===== config.mk =====
export PLATFORM = asap7
export DESIGN_NAME = serial_add_ctrl_flat
export DESIGN_NICKNAME = d
export VERILOG_FILES = /design/src/rtl/serial_add_ctrl_pkg.sv /design/src/rtl/serial_add_ctrl_if.sv /design/src/rtl/serial_add_ctrl_bit_full_adder.sv /design/src/rtl/serial_add_ctrl.sv /design/src/flat_wrapper.sv
export SDC_FILE = /design/constraint.sdc
export NUM_CORES = 1
export LEC_CHECK = 0
export BUFFER_PORTS_ARGS = -buffer_cell BUFx2_ASAP7_75t_R
export CORE_MARGIN = 2
export CORE_UTILIZATION = 60
export CORNER = BC
export CTS_CLUSTER_SIZE = 30
export DETAILED_ROUTE_END_ITERATION = 16
export PLACE_DENSITY = 0.84
export SLEW_MARGIN = 10
export SYNTH_ARGS = -nofsm -noshare
export SYNTH_HDL_FRONTEND = slang
export SYNTH_HIERARCHICAL = 1
export SYNTH_MINIMUM_KEEP_SIZE = 0
export SYNTH_SLANG_ARGS = --single-unit
export TNS_END_PERCENT = 5

===== constraint.sdc =====
# times in ps, capacitances in fF
create_clock -name clk -period 230 [get_ports clk]
set_input_delay 23 -clock clk [delete_from_list [all_inputs] [get_ports clk]]
set_output_delay 23 -clock clk [all_outputs]
set_load 5 [all_outputs]

===== src/rtl/serial_add_ctrl_pkg.sv =====
// Shared definitions for the bit-serial add/subtract controller:
// FSM state encodings and the bit-counter width helper.
package serial_add_ctrl_pkg;

   typedef logic [1:0] state_t;

   localparam state_t ST_IDLE = 2'd0;
   localparam state_t ST_RUN  = 2'd1;
   localparam state_t ST_DONE = 2'd2;

   // The counter only has to reach WIDTH-1, so clog2(WIDTH) bits are enough.
   function automatic int cnt_width(input int width);
      return $clog2(width);
   endfunction

endpackage


===== src/rtl/serial_add_ctrl_if.sv =====
// Command/result bundle between the pin mapping (master) and the
// serial add/subtract controller (slave).
interface serial_add_ctrl_if #(
   parameter int WIDTH = 8
);
   import serial_add_ctrl_pkg::*;

   // start is a one-sided strobe taken only while the slave is idle; sub, op_a
   // and op_b are sampled on that same edge. busy marks the bit-serial run, and
   // done pulses for one cycle when sum/cout/ovf become valid; they hold until
   // the next accepted start.
   logic             start;
   logic             sub;
   logic [WIDTH-1:0] op_a;
   logic [WIDTH-1:0] op_b;
   logic             busy;
   logic             done;
   logic [WIDTH-1:0] sum;
   logic             cout;
   logic             ovf;
   state_t           state;

   modport master (
      output start, sub, op_a, op_b,
      input  busy, done, sum, cout, ovf, state
   );

   modport slave (
      input  start, sub, op_a, op_b,
      output busy, done, sum, cout, ovf, state
   );

endinterface


===== src/rtl/serial_add_ctrl_bit_full_adder.sv =====
// Single-bit full adder cell; the only arithmetic in the serial controller.
module bit_full_adder (
   input  logic a,
   input  logic b,
   input  logic cin,
   output logic s,
   output logic cout
);

   assign s    = a ^ b ^ cin;
   assign cout = (a & b) | (a & cin) | (b & cin);

endmodule


===== src/rtl/serial_add_ctrl.sv =====
// Bit-serial add/subtract controller: one full-adder cell stepped LSB first
// over WIDTH cycles, with a registered carry linking consecutive bits.
module serial_add_ctrl
   import serial_add_ctrl_pkg::*;
#(
   parameter int WIDTH = 8
) (
   input logic              clk,
   input logic              rst,
   serial_add_ctrl_if.slave bus
);

   localparam int CW = cnt_width(WIDTH);
   localparam logic [CW-1:0] LAST_STEP = CW'(WIDTH - 1);
   localparam logic [CW-1:0] MSB_STEP  = CW'(WIDTH - 2);

   state_t           state_q;
   logic [WIDTH-1:0] shift_a;
   logic [WIDTH-1:0] shift_b;
   logic [WIDTH-1:0] sum_q;
   logic [CW-1:0]    count;
   logic             carry;
   logic             c_msb_in;
   logic             cout_q;
   logic             ovf_q;
   logic             fa_s;
   logic             fa_c;

   bit_full_adder u_fa (
      .a    (shift_a[0]),
      .b    (shift_b[0]),
      .cin  (carry),
      .s    (fa_s),
      .cout (fa_c)
   );

   always_ff @(posedge clk) begin
      if (rst) begin
         state_q  <= ST_IDLE;
         shift_a  <= '0;
         shift_b  <= '0;
         sum_q    <= '0;
         count    <= '0;
         carry    <= 1'b0;
         c_msb_in <= 1'b0;
         cout_q   <= 1'b0;
         ovf_q    <= 1'b0;
      end else begin
         case (state_q)
            ST_IDLE: begin
               if (bus.start) begin
                  // Subtraction is A + ~B + 1: invert B and seed the carry.
                  shift_a <= bus.op_a;
                  shift_b <= bus.op_b ^ {WIDTH{bus.sub}};
                  carry   <= bus.sub;
                  count   <= '0;
                  sum_q   <= '0;
                  state_q <= ST_RUN;
               end
            end
            ST_RUN: begin
               sum_q   <= {fa_s, sum_q[WIDTH-1:1]};
               shift_a <= shift_a >> 1;
               shift_b <= shift_b >> 1;
               carry   <= fa_c;
               count   <= count + 1'b1;
               // Carry produced by bit WIDTH-2 is the carry into the sign bit.
               if (count == MSB_STEP) begin
                  c_msb_in <= fa_c;
               end
               if (count == LAST_STEP) begin
                  cout_q  <= fa_c;
                  ovf_q   <= fa_c ^ c_msb_in;
                  state_q <= ST_DONE;
               end
            end
            ST_DONE: begin
               state_q <= ST_IDLE;
            end
            default: begin
               state_q <= ST_IDLE;
            end
         endcase
      end
   end

   assign bus.busy  = (state_q == ST_RUN);
   assign bus.done  = (state_q == ST_DONE);
   assign bus.sum   = sum_q;
   assign bus.cout  = cout_q;
   assign bus.ovf   = ovf_q;
   assign bus.state = state_q;

endmodule


===== src/flat_wrapper.sv =====
// flat-port wrapper written by rule: the top's interface ports become plain ports
module serial_add_ctrl_flat import serial_add_ctrl_pkg::*;
#(
   parameter int WIDTH = 8
)
  (clk, rst, bus_start, bus_sub, bus_op_a, bus_op_b, bus_busy, bus_done, bus_sum, bus_cout, bus_ovf, bus_state);
  serial_add_ctrl_if #(.WIDTH(WIDTH)) bus_i ();
  input logic clk;
  input logic rst;
  input wire logic [$bits(bus_i.start)-1:0] bus_start;
  input wire logic [$bits(bus_i.sub)-1:0] bus_sub;
  input wire logic [$bits(bus_i.op_a)-1:0] bus_op_a;
  input wire logic [$bits(bus_i.op_b)-1:0] bus_op_b;
  output wire logic [$bits(bus_i.busy)-1:0] bus_busy;
  output wire logic [$bits(bus_i.done)-1:0] bus_done;
  output wire logic [$bits(bus_i.sum)-1:0] bus_sum;
  output wire logic [$bits(bus_i.cout)-1:0] bus_cout;
  output wire logic [$bits(bus_i.ovf)-1:0] bus_ovf;
  output wire logic [$bits(bus_i.state)-1:0] bus_state;
  assign bus_i.start = bus_start;
  assign bus_i.sub = bus_sub;
  assign bus_i.op_a = bus_op_a;
  assign bus_i.op_b = bus_op_b;
  assign bus_busy = bus_i.busy;
  assign bus_done = bus_i.done;
  assign bus_sum = bus_i.sum;
  assign bus_cout = bus_i.cout;
  assign bus_ovf = bus_i.ovf;
  assign bus_state = bus_i.state;
  serial_add_ctrl #(.WIDTH(WIDTH)) u_core (.clk(clk), .rst(rst), .bus(bus_i));
endmodule

==> results of run 1 <==
-- registers in the layout, summed over array words and instances (netlist names) --
register and count:
u_core/bus.sum 8, u_core/count 3, u_core/c_msb_in 1, u_core/bus.cout 1, u_core/bus.ovf 1, u_core/shift_b 8
u_core/shift_a 8, u_core/bus.state 2, u_core/carry 1
-- power breakdown --
part           switching (mW)  leakage [nW]  internal [mW]
Sequential             0.0110          5.36          0.232
Clock                  0.0704         0.348         0.0453
Combinational          0.0463          9.03         0.0423
-- cells by family after synthesis --
group,count (synthesis),share of synthesized area
AO/OA/AOI/OAI,53,0.2967
buffers and inverters,34,0.09931
flip-flops,33,0.4122
XOR/XNOR,10,0.06871
adder cells (fa/ha/maj),1,0.008745
AND/OR/NAND/NOR,28,0.1143
-- per-layer routing --
metal / vias up / wire, um / share of wire / track usage
M6: 0 / 0 / 0 / 0
M5: 0 / 24 / 0.060 / 0.01923
M4: 22 / 48 / 0.12 / 0.03537
M7: - / 0 / 0 / 0
M1: 602 / - / - / -
M3: 70 / 194 / 0.49 / 0.09964
M2: 772 / 131 / 0.33 / 0.08782
-- metrics by stage --
step / area, sq um / cells
after floorplan: 23.34 / 159
after global placement: 26.03 / 226
after detailed placement: 26.03 / 226
after CTS: 26.58 / 233
after global routing: 26.58 / 233
final: 26.58 / 233
-- placed cells by master, fill, tap and decap left out, types with 2 or more instances in the layout --
cell type	n
DFFHQNx1	33
AOI221x1	5
INVx3	2
AO22x1	2
INVx1	18
NAND2x2	2
AND3x1	2
AOI21x1	8
XNOR2x2	8
AO221x1	7
OA211x2	3
XOR2x2	2
AND2x2	7
OAI22x1	9
BUFx2	39
NOR2x1	4
NAND2x1	8
AO21x1	2
OA21x2	13
OAI21x1	2
-- worst reg2reg max path: stages, from the launching register on --
cell and delay, ps:
DFFHQNx1 68, INVx8 11, OAI21x1 40, NAND2x2 28, OAI22x1 17
-- layout make-up --
type,instances,area [sq um]
inverters,23,1.225
flip-flops and latches,33,9.623
well taps,44,1.283
fillers,205,9.987
multi-input cells,92,11.40
repair buffers,34,2.493
clock buffers,7,0.5540
-- worst min-delay path by stage --
stage                            startpoint           endpoint  slack, ps  cells past startpoint
final                           bus_op_a[0]  u_core/shift_a[0]          4                      3
after floorplan                 bus_op_a[0]  u_core/shift_a[0]         31                      2
after global placement    u_core/shift_b[3]  u_core/shift_b[3]         35                      1
after CTS                       bus_op_a[0]  u_core/shift_a[0]          3                      3
after global routing            bus_op_a[0]  u_core/shift_a[0]          2                      3
after detailed placement  u_core/shift_b[5]  u_core/shift_b[5]         36                      1
==> flow_metrics.env, run 1 <==
export IMPL_fin_crit_ps=219.8
export IMPL_relSlewSlack=0.7554
export IMPL_worstPathRequired_ps=207
export IMPL_drcViolationCount=0
export IMPL_fin_util=0.7269
export IMPL_postCtsSetupRepairBufs=0
export IMPL_timing_max_transition_violations_final=0
export IMPL_grt_overflow_total=0
export IMPL_startpoint="u_core/bus.state[0]"
export IMPL_drv_cap=0
export IMPL_ctsHtreeMaxLevel=2
export IMPL_critPathTopFamily="flip-flops"
export IMPL_path_cells="INVx8, NAND2x2, INVx2, BUFx2"
export IMPL_yosys_area_top_type="DFFHQNx1"
export IMPL_reg2reg_setup_slack_ps=52
export IMPL_drt_iter0_drc=45
export IMPL_rsz0062_at_grt="false"
export IMPL_synth_ff_type="DFFHQNx1"
export IMPL_synth_top_area_frac=0.4122
export IMPL_critPathCapture="bus_busy"
export IMPL_cp_num_buf_inv=3
export IMPL_r2r_start="u_core/bus.state[0]"
export IMPL_max_stage_delay_ps=68
export IMPL_syn2layout_area_growth_pct=13.86
export IMPL_synth_fp_nets=180
export IMPL_synth_area_sq_um=23.34
export IMPL_routabilityCongestion=0.4786
export IMPL_antennaDiodeCount=0
export IMPL_drt_pass1_iter_count=4
export IMPL_syn_area_per_cell_sq_um=0.1468
export IMPL_die_w_um=10.24
export IMPL_dr_total_vias=1466
export IMPL_power_uw=446.8
export IMPL_critPathLaunchType="register"
export IMPL_r2r_end="u_core/bus.sum[1]"
export IMPL_clock_sinks=33
export IMPL_viasPerCell=6.292
export IMPL_criticalPathCategory="register to output pin"
export IMPL_synth_top_cells_by_area="DFFHQNx1, OA21x2, OAI22x1"
export IMPL_power_density_nw_per_um2=16810
export IMPL_r2r_cells=4
export IMPL_cts_resized=0
export IMPL_ctsHoldBuffers=0
export IMPL_critPathMaxFanout=14
export IMPL_status="completed"
export IMPL_fin_tns_setup_ps=0
export IMPL_grt_pass1_vias=1467
export IMPL_synth_common_cells="DFFHQNx1, INVx1, OA21x2, OAI22x1"
export IMPL_tightest_slew_ps=78.26
export IMPL_worst_path_stages=4
export IMPL_die_h_um=10.24
export IMPL_nets=210
export IMPL_grt_use_total=0.04942
export IMPL_ys_async_sr_fraction=0
export IMPL_dp_hpwl_um=310.5
export IMPL_wl_per_cell_um=1.712
export IMPL_hold_ws_ps=4.040
export IMPL_ys_ff_latch=33
export IMPL_ys_seq_area_frac=0.4122
export IMPL_layout_setup_ws_ps=10.16
export IMPL_clock_skew_final_ps=2.988
export IMPL_fin_crit_sh=0.9558
export IMPL_clk_pin_slew_worst_paths_ps=22
export IMPL_yosys_warnings=34
export IMPL_cts_buffers_inserted=5
export IMPL_ant_nets=0
export IMPL_clock_path_buffers=2
export IMPL_synth_distinct_cells=34
export IMPL_tritoncts="built"
export IMPL_ioPinCount=34
export IMPL_syn_inst=159
export IMPL_coreArea_sq_um=36.57
export IMPL_drive_gt1_frac=0.4444
export IMPL_end_kind="output pin"
export IMPL_finalHoldViolCount=0
export IMPL_synth_most_common_cell="DFFHQNx1"
export IMPL_dieArea_sq_um=104.8
export IMPL_insertion_delay_ps=37
export IMPL_hold_class="primary input to register"
export IMPL_p_leak_nw=14.74
export IMPL_initial_utilization=0.6384
export IMPL_grt_pass1_wl_um=649
export IMPL_fmax_mhz=4549
export IMPL_place_ws_ps=50.99
export IMPL_setup_viol=0
export IMPL_peakVddDrop_mv=4.790
export IMPL_rows=22
export IMPL_cpMaxStageDelayCell="DFFHQNx1"
export IMPL_root_buffer="BUFx2"
export IMPL_wirelength_um=399
export IMPL_worst_ep_arrival_time_ps=197
export IMPL_port_buffers=33
export IMPL_grt_max_degree=19
No activity file was read; power rests on OpenSTA's default activity.
==> inputs of run 2 (changes only) <==
--- a/config.mk
+++ b/config.mk
@@ -9,9 +9,10 @@
 export CORE_MARGIN = 2
 export CORE_UTILIZATION = 60
 export CORNER = BC
+export CTS_BUF_LIST = BUFx4_ASAP7_75t_R BUFx8_ASAP7_75t_R BUFx16f_ASAP7_75t_R
 export CTS_CLUSTER_SIZE = 30
 export DETAILED_ROUTE_END_ITERATION = 16
-export PLACE_DENSITY = 0.84
+export PLACE_DENSITY = 0.86
 export SLEW_MARGIN = 10
 export SYNTH_ARGS = -nofsm -noshare
 export SYNTH_HDL_FRONTEND = slang
==> run 2 against run 1 <==
Compared with the run above:
- critical path depth unchanged
- worst hold slack worse by 2.7 ps
- first-iteration DRC count stayed put
- final area rose by 1.4%
- sequential share of layout area fell by 0.49 points
- wire length increased by 3.8%
- via count is 1.4% higher
- non-clock buffer count is the same
- die area did not move
- sequential power about the same
- register-to-register slack worse by 5 ps
- critical endpoint unchanged
- largest power group unchanged
- highest routed layer unchanged
==> flow_metrics.env, run 2 (same netlist as run 1, synthesis figures left out) <==
export IMPL_insertion_delay_ps=40
export IMPL_dp_hpwl_um=327.7
export IMPL_p_leak_nw=15.11
export IMPL_timing_max_transition_violations_final=0
export IMPL_combPwrFrac=0.178
export IMPL_fmax_mhz=4494
export IMPL_instances_no_fill=234
export IMPL_drive_gt1_frac=0.4474
export IMPL_grt_pass1_wl_um=660
export IMPL_worst_ep_arrival_time_ps=200
export IMPL_rsz0062_at_grt="false"
export IMPL_relSlewSlack=0.7454
export IMPL_hold_depth=3
export IMPL_cts_buffers_inserted=5
export IMPL_grt_pass1_vias=1496
export IMPL_post_place_cells=226
export IMPL_n_fill_cell=183
export IMPL_tritoncts="built"
export IMPL_busiest_layer="M3"
export IMPL_layout_setup_ws_ps=7.479
export IMPL_multi_input_area_sq_um=11.40
export IMPL_end_kind="output pin"
export IMPL_fin_crit_ps=222.5
export IMPL_hold_class="primary input to register"
export IMPL_mostFrequentLayoutCells="BUFx2, DFFHQNx1, INVx1, OA21x2, OAI22x1"
export IMPL_power_density_nw_per_um2=18540
export IMPL_postCtsSetupRepairBufs=0
export IMPL_clk_pin_slew_worst_paths_ps=16
export IMPL_use_m4=0.03339
export IMPL_grt_overflow_total=0
export IMPL_clkPwrFrac=0.333
export IMPL_syn2layout_area_growth_pct=15.43
export IMPL_grt_use_total=0.05028
export IMPL_routabilityCongestion=0.4928
export IMPL_ioPinCount=34
export IMPL_initial_utilization=0.6384
export IMPL_ant_nets=0
export IMPL_internal_power_uw=367.3
export IMPL_setup_viol=0
export IMPL_die_h_um=10.24
export IMPL_drcViolationCount=0
export IMPL_coreArea_sq_um=36.57
export IMPL_viasPerCell=6.350
export IMPL_ctsHtreeMaxLevel=2
export IMPL_critPathMaxFanout=14
export IMPL_nets=210
export IMPL_clock_sinks=33
export IMPL_rows=22
export IMPL_drt_pass1_iter_count=4
export IMPL_critPathLaunchType="register"
export IMPL_grt_use_m3=0.1036
export IMPL_tightest_slew_ps=81.49
export IMPL_dieArea_sq_um=104.8
export IMPL_regArea_sq_um=9.623
export IMPL_criticalPathCategory="register to output pin"
export IMPL_fin_tns_setup_ps=0
export IMPL_drv_cap=0
export IMPL_finalHoldViolCount=0
export IMPL_dr_total_vias=1486
export IMPL_fin_crit_sh=0.9675
export IMPL_place_ws_ps=47.89
export IMPL_ctsHoldBuffers=0
export IMPL_wirelength_um=414
export IMPL_clock_path_buffers=2
export IMPL_root_buffer="BUFx4"
export IMPL_antennaDiodeCount=0
export IMPL_port_buffers=33
export IMPL_switching_share=0.2646
export IMPL_p_sw_uw=132.1
export IMPL_m2_usage=0.09435
export IMPL_grt_max_degree=19
export IMPL_worstPathRequired_ps=207
export IMPL_r2r_cells=5
export IMPL_peakVddDrop_mv=5.372
export IMPL_drt_iter0_drc=45
export IMPL_hold_ws_ps=1.387
export IMPL_seqPwrFrac=0.489
export IMPL_wl_per_cell_um=1.769
export IMPL_cts_resized=0
export IMPL_clock_skew_final_ps=2.290
export IMPL_die_w_um=10.24
export IMPL_status="completed"
[run 2: cell count changes in the layout (fill, tap and decap cells not counted)]
cell    previous run  this run
INVx2              1         2
BUFx8              0         2
BUFx4              0         5
BUFx2             39        33
BUFx4f             1         0
[run 2: critical path, cell delays in order (launching register included)]
cell      delay [ps]
DFFHQNx1          67
INVx8             11
NAND2x2           26
INVx2             25
BUFx2             27
[run 2: power by group through the flow]
stage / clock, mW / combinational (mW) / sequential [mW]
CTS: 0.167 / 0.0894 / 0.244
floorplan: 0 / 0.0815 / 0.248
global route: 0.174 / 0.0926 / 0.244
detailed placement: 0 / 0.0893 / 0.251
global placement: 0 / 0.0877 / 0.251
finish: 0.166 / 0.0891 / 0.244
[run 2: final timing paths]
kind | from | end | slack (ps)
hold reg to reg | u_core/shift_b[2] | u_core/shift_b[2] | 37
setup / recovery | u_core/bus.state[0] | bus_busy | 7
hold / removal | bus_op_a[5] | u_core/shift_a[5] | 1
setup reg to reg | u_core/bus.state[0] | u_core/shift_b[3] | 47
[run 2: metrics by stage]
stage	total power, mW	cell area (sq um)	util
6_report	0.4994	26.94	0.7368
5_1_grt	0.5106	26.94	0.7368
4_1_cts	0.5003	26.94	0.7368
3_5_place_dp	0.3404	26.03	0.7117
3_3_place_gp	0.3384	26.03	0.7117
2_1_floorplan	0.3295	23.34	-
[run 2: area by class of cell]
| class | instances | share of cell area |
|---|---|---|
| Clock buffer | 7 | 0.03193 |
| Clock inverter | 1 | 0.002165 |
| Inverter | 23 | 0.04545 |
| Multi-Input combinational cell | 92 | 0.4232 |
| Sequential cell | 33 | 0.3571 |
| Tap cell | 44 | 0.04762 |
| Timing Repair Buffer | 34 | 0.09253 |
[run 2: per-layer routing]
layer  routed length [um]  part of all wire
M7                      0                 0
M5                     13             0.031
M3                    205              0.50
M4                     40             0.097
M6                      0                 0
M2                    154              0.37
==> inputs of run 3 (changes only) <==
--- a/config.mk
+++ b/config.mk
@@ -6,6 +6,7 @@
 export NUM_CORES = 1
 export LEC_CHECK = 0
 export BUFFER_PORTS_ARGS = -buffer_cell BUFx2_ASAP7_75t_R
+export CORE_ASPECT_RATIO = 0.75
 export CORE_MARGIN = 2
 export CORE_UTILIZATION = 60
 export CORNER = BC
==> constraint.sdc (replaced) <==
# times in ps, capacitances in fF
create_clock -name clk -period 280 [get_ports clk]
set_input_delay 28 -clock clk [delete_from_list [all_inputs] [get_ports clk]]
set_output_delay 28 -clock clk [all_outputs]
set_load 5 [all_outputs]
==> run 3 against run 2 <==
Compared with the run above:
- cell count is 3.0% lower
- utilization is 0.84 points lower
- register-to-register slack better by 53 ps
- worst hold slack better by 5.6 ps
- clock power is 26% lower
- sequential power is 18% lower
- critical endpoint unchanged
==> flow_metrics.env, run 3 (same netlist as run 1, synthesis figures left out) <==
export IMPL_initial_utilization=0.6384
export IMPL_criticalPathCategory="register to output pin"
export IMPL_grt_use_total=0.04970
export IMPL_critPathLaunchType="register"
export IMPL_tritoncts="built"
export IMPL_syn2layout_area_growth_pct=14.11
export IMPL_antennaDiodeCount=0
export IMPL_setup_viol=0
export IMPL_clkPwrFrac=0.311
export IMPL_fin_crit_ps=228.5
export IMPL_hold_depth=3
export IMPL_fmax_mhz=4377
export IMPL_dr_total_vias=1516
export IMPL_clock_skew_final_ps=2.046
export IMPL_layout_setup_ws_ps=51.51
export IMPL_relSlewSlack=0.7514
export IMPL_port_buffers=33
export IMPL_post_place_cells=220
export IMPL_p_leak_nw=15.00
export IMPL_combPwrFrac=0.184
export IMPL_status="completed"
export IMPL_cts_buffers_inserted=5
export IMPL_ctsHoldBuffers=0
export IMPL_tightest_slew_ps=79.55
export IMPL_root_buffer="BUFx4"
export IMPL_switching_share=0.2612
export IMPL_grt_max_degree=19
export IMPL_wirelength_um=411
export IMPL_worstPathRequired_ps=252
export IMPL_internal_power_uw=293.2
export IMPL_viasPerCell=6.678
export IMPL_place_ws_ps=97.41
export IMPL_worst_path_stages=4
export IMPL_end_kind="output pin"
export IMPL_ant_nets=0
export IMPL_dp_hpwl_um=316.1
export IMPL_peakVddDrop_mv=4.192
export IMPL_critPathMaxFanout=14
export IMPL_insertion_delay_ps=40
export IMPL_cts_resized=0
export IMPL_fin_tns_setup_ps=0
export IMPL_r2r_cells=5
export IMPL_drive_gt1_frac=0.4444
export IMPL_drt_iter0_drc=38
export IMPL_path_cells="INVx8, NAND2x2, INVx2, BUFx2"
export IMPL_hold_class="primary input to register"
export IMPL_die_h_um=9.402
export IMPL_seqPwrFrac=0.505
export IMPL_finalHoldViolCount=0
export IMPL_cp_num_buf_inv=3
export IMPL_grt_pass1_vias=1373
export IMPL_rsz0062_at_grt="false"
export IMPL_wl_per_cell_um=1.811
export IMPL_instances_no_fill=227
export IMPL_timing_max_transition_violations_final=0
export IMPL_routabilityCongestion=0.5168
export IMPL_power_density_nw_per_um2=14900
export IMPL_drcViolationCount=0
export IMPL_grt_pass1_wl_um=657
export IMPL_clock_path_buffers=2
export IMPL_worst_ep_arrival_time_ps=200
export IMPL_postCtsSetupRepairBufs=0
export IMPL_clock_sinks=33
export IMPL_ctsHtreeMaxLevel=2
export IMPL_rows=19
export IMPL_ioPinCount=34
export IMPL_coreArea_sq_um=36.57
export IMPL_clk_pin_slew_worst_paths_ps=15
export IMPL_fin_crit_sh=0.8160
export IMPL_p_sw_uw=103.7
export IMPL_grt_overflow_total=0
export IMPL_nets=210
export IMPL_cpMaxStageDelayCell="DFFHQNx1"
export IMPL_drv_cap=0
export IMPL_mostFrequentLayoutCells="BUFx2, DFFHQNx1, INVx1, OA21x2, OAI22x1"
export IMPL_dieArea_sq_um=105.3
export IMPL_max_stage_delay_ps=67
export IMPL_drt_pass1_iter_count=4
export IMPL_die_w_um=11.20
export IMPL_critPathTopFamily="flip-flops"
## run 3: cell count changes in the layout (fill, tap and decap cells not counted), sizes merged
| cell | delta |
|---|---|
| INV | -1 |
## run 3: cell type report
type / instances / area [sq um]
sequential: 33 / 9.623
clock buffer: 7 / 0.7873
tap: 38 / 1.108
timing repair buffer: 34 / 2.493
multi-input combinational: 92 / 11.40
fill: 184 / 9.929
inverter: 23 / 1.225
## run 3: final timing paths
path / endpoint / slack (ps) / startpoint
worst max register to register: u_core/shift_b[3] / 100 / u_core/bus.state[0]
worst max-delay path: bus_busy / 52 / u_core/bus.state[0]
worst min-delay path: u_core/shift_a[0] / 7 / bus_op_a[0]
worst min register to register: u_core/bus.sum[0] / 36 / u_core/bus.sum[0]
## run 3: per-stage QoR
step	util	area, sq um	hold slack (ps)	power, mW
CTS	0.7285	26.64	6.168	0.3987
floorplan	-	23.34	34.49	0.2707
global placement	0.7069	25.85	35.42	0.2777
global route	0.7285	26.64	6.405	0.4079
detailed placement	0.7069	25.85	35.59	0.2792
finish	0.7285	26.64	6.965	0.3969
## run 3: power groups by stage
stage          clock [mW]  combinational (mW)  sequential, mW
2_1_floorplan           0              0.0670           0.204
5_1_grt             0.131              0.0759           0.201
6_report            0.123              0.0730           0.200
3_5_place_dp            0              0.0730           0.206
4_1_cts             0.125              0.0731           0.201
3_3_place_gp            0              0.0718           0.206
## run 3: worst register-to-register path, stage by stage, from the launching register on
cell and delay [ps]:
DFFHQNx1 67, INVx8 12, NAND2x2 26, INVx2 26, AO221x1 31, AOI21x1 10
## run 3: routing by layer
layer | routed length, um | track usage | up-vias
M1 | - | - | 602
M2 | 151 | 0.09919 | 795
M3 | 193 | 0.09517 | 88
M4 | 40 | 0.02573 | 31
M5 | 26 | 0.02377 | 0
M6 | 0 | 0 | 0
M7 | 0 | 0 | -
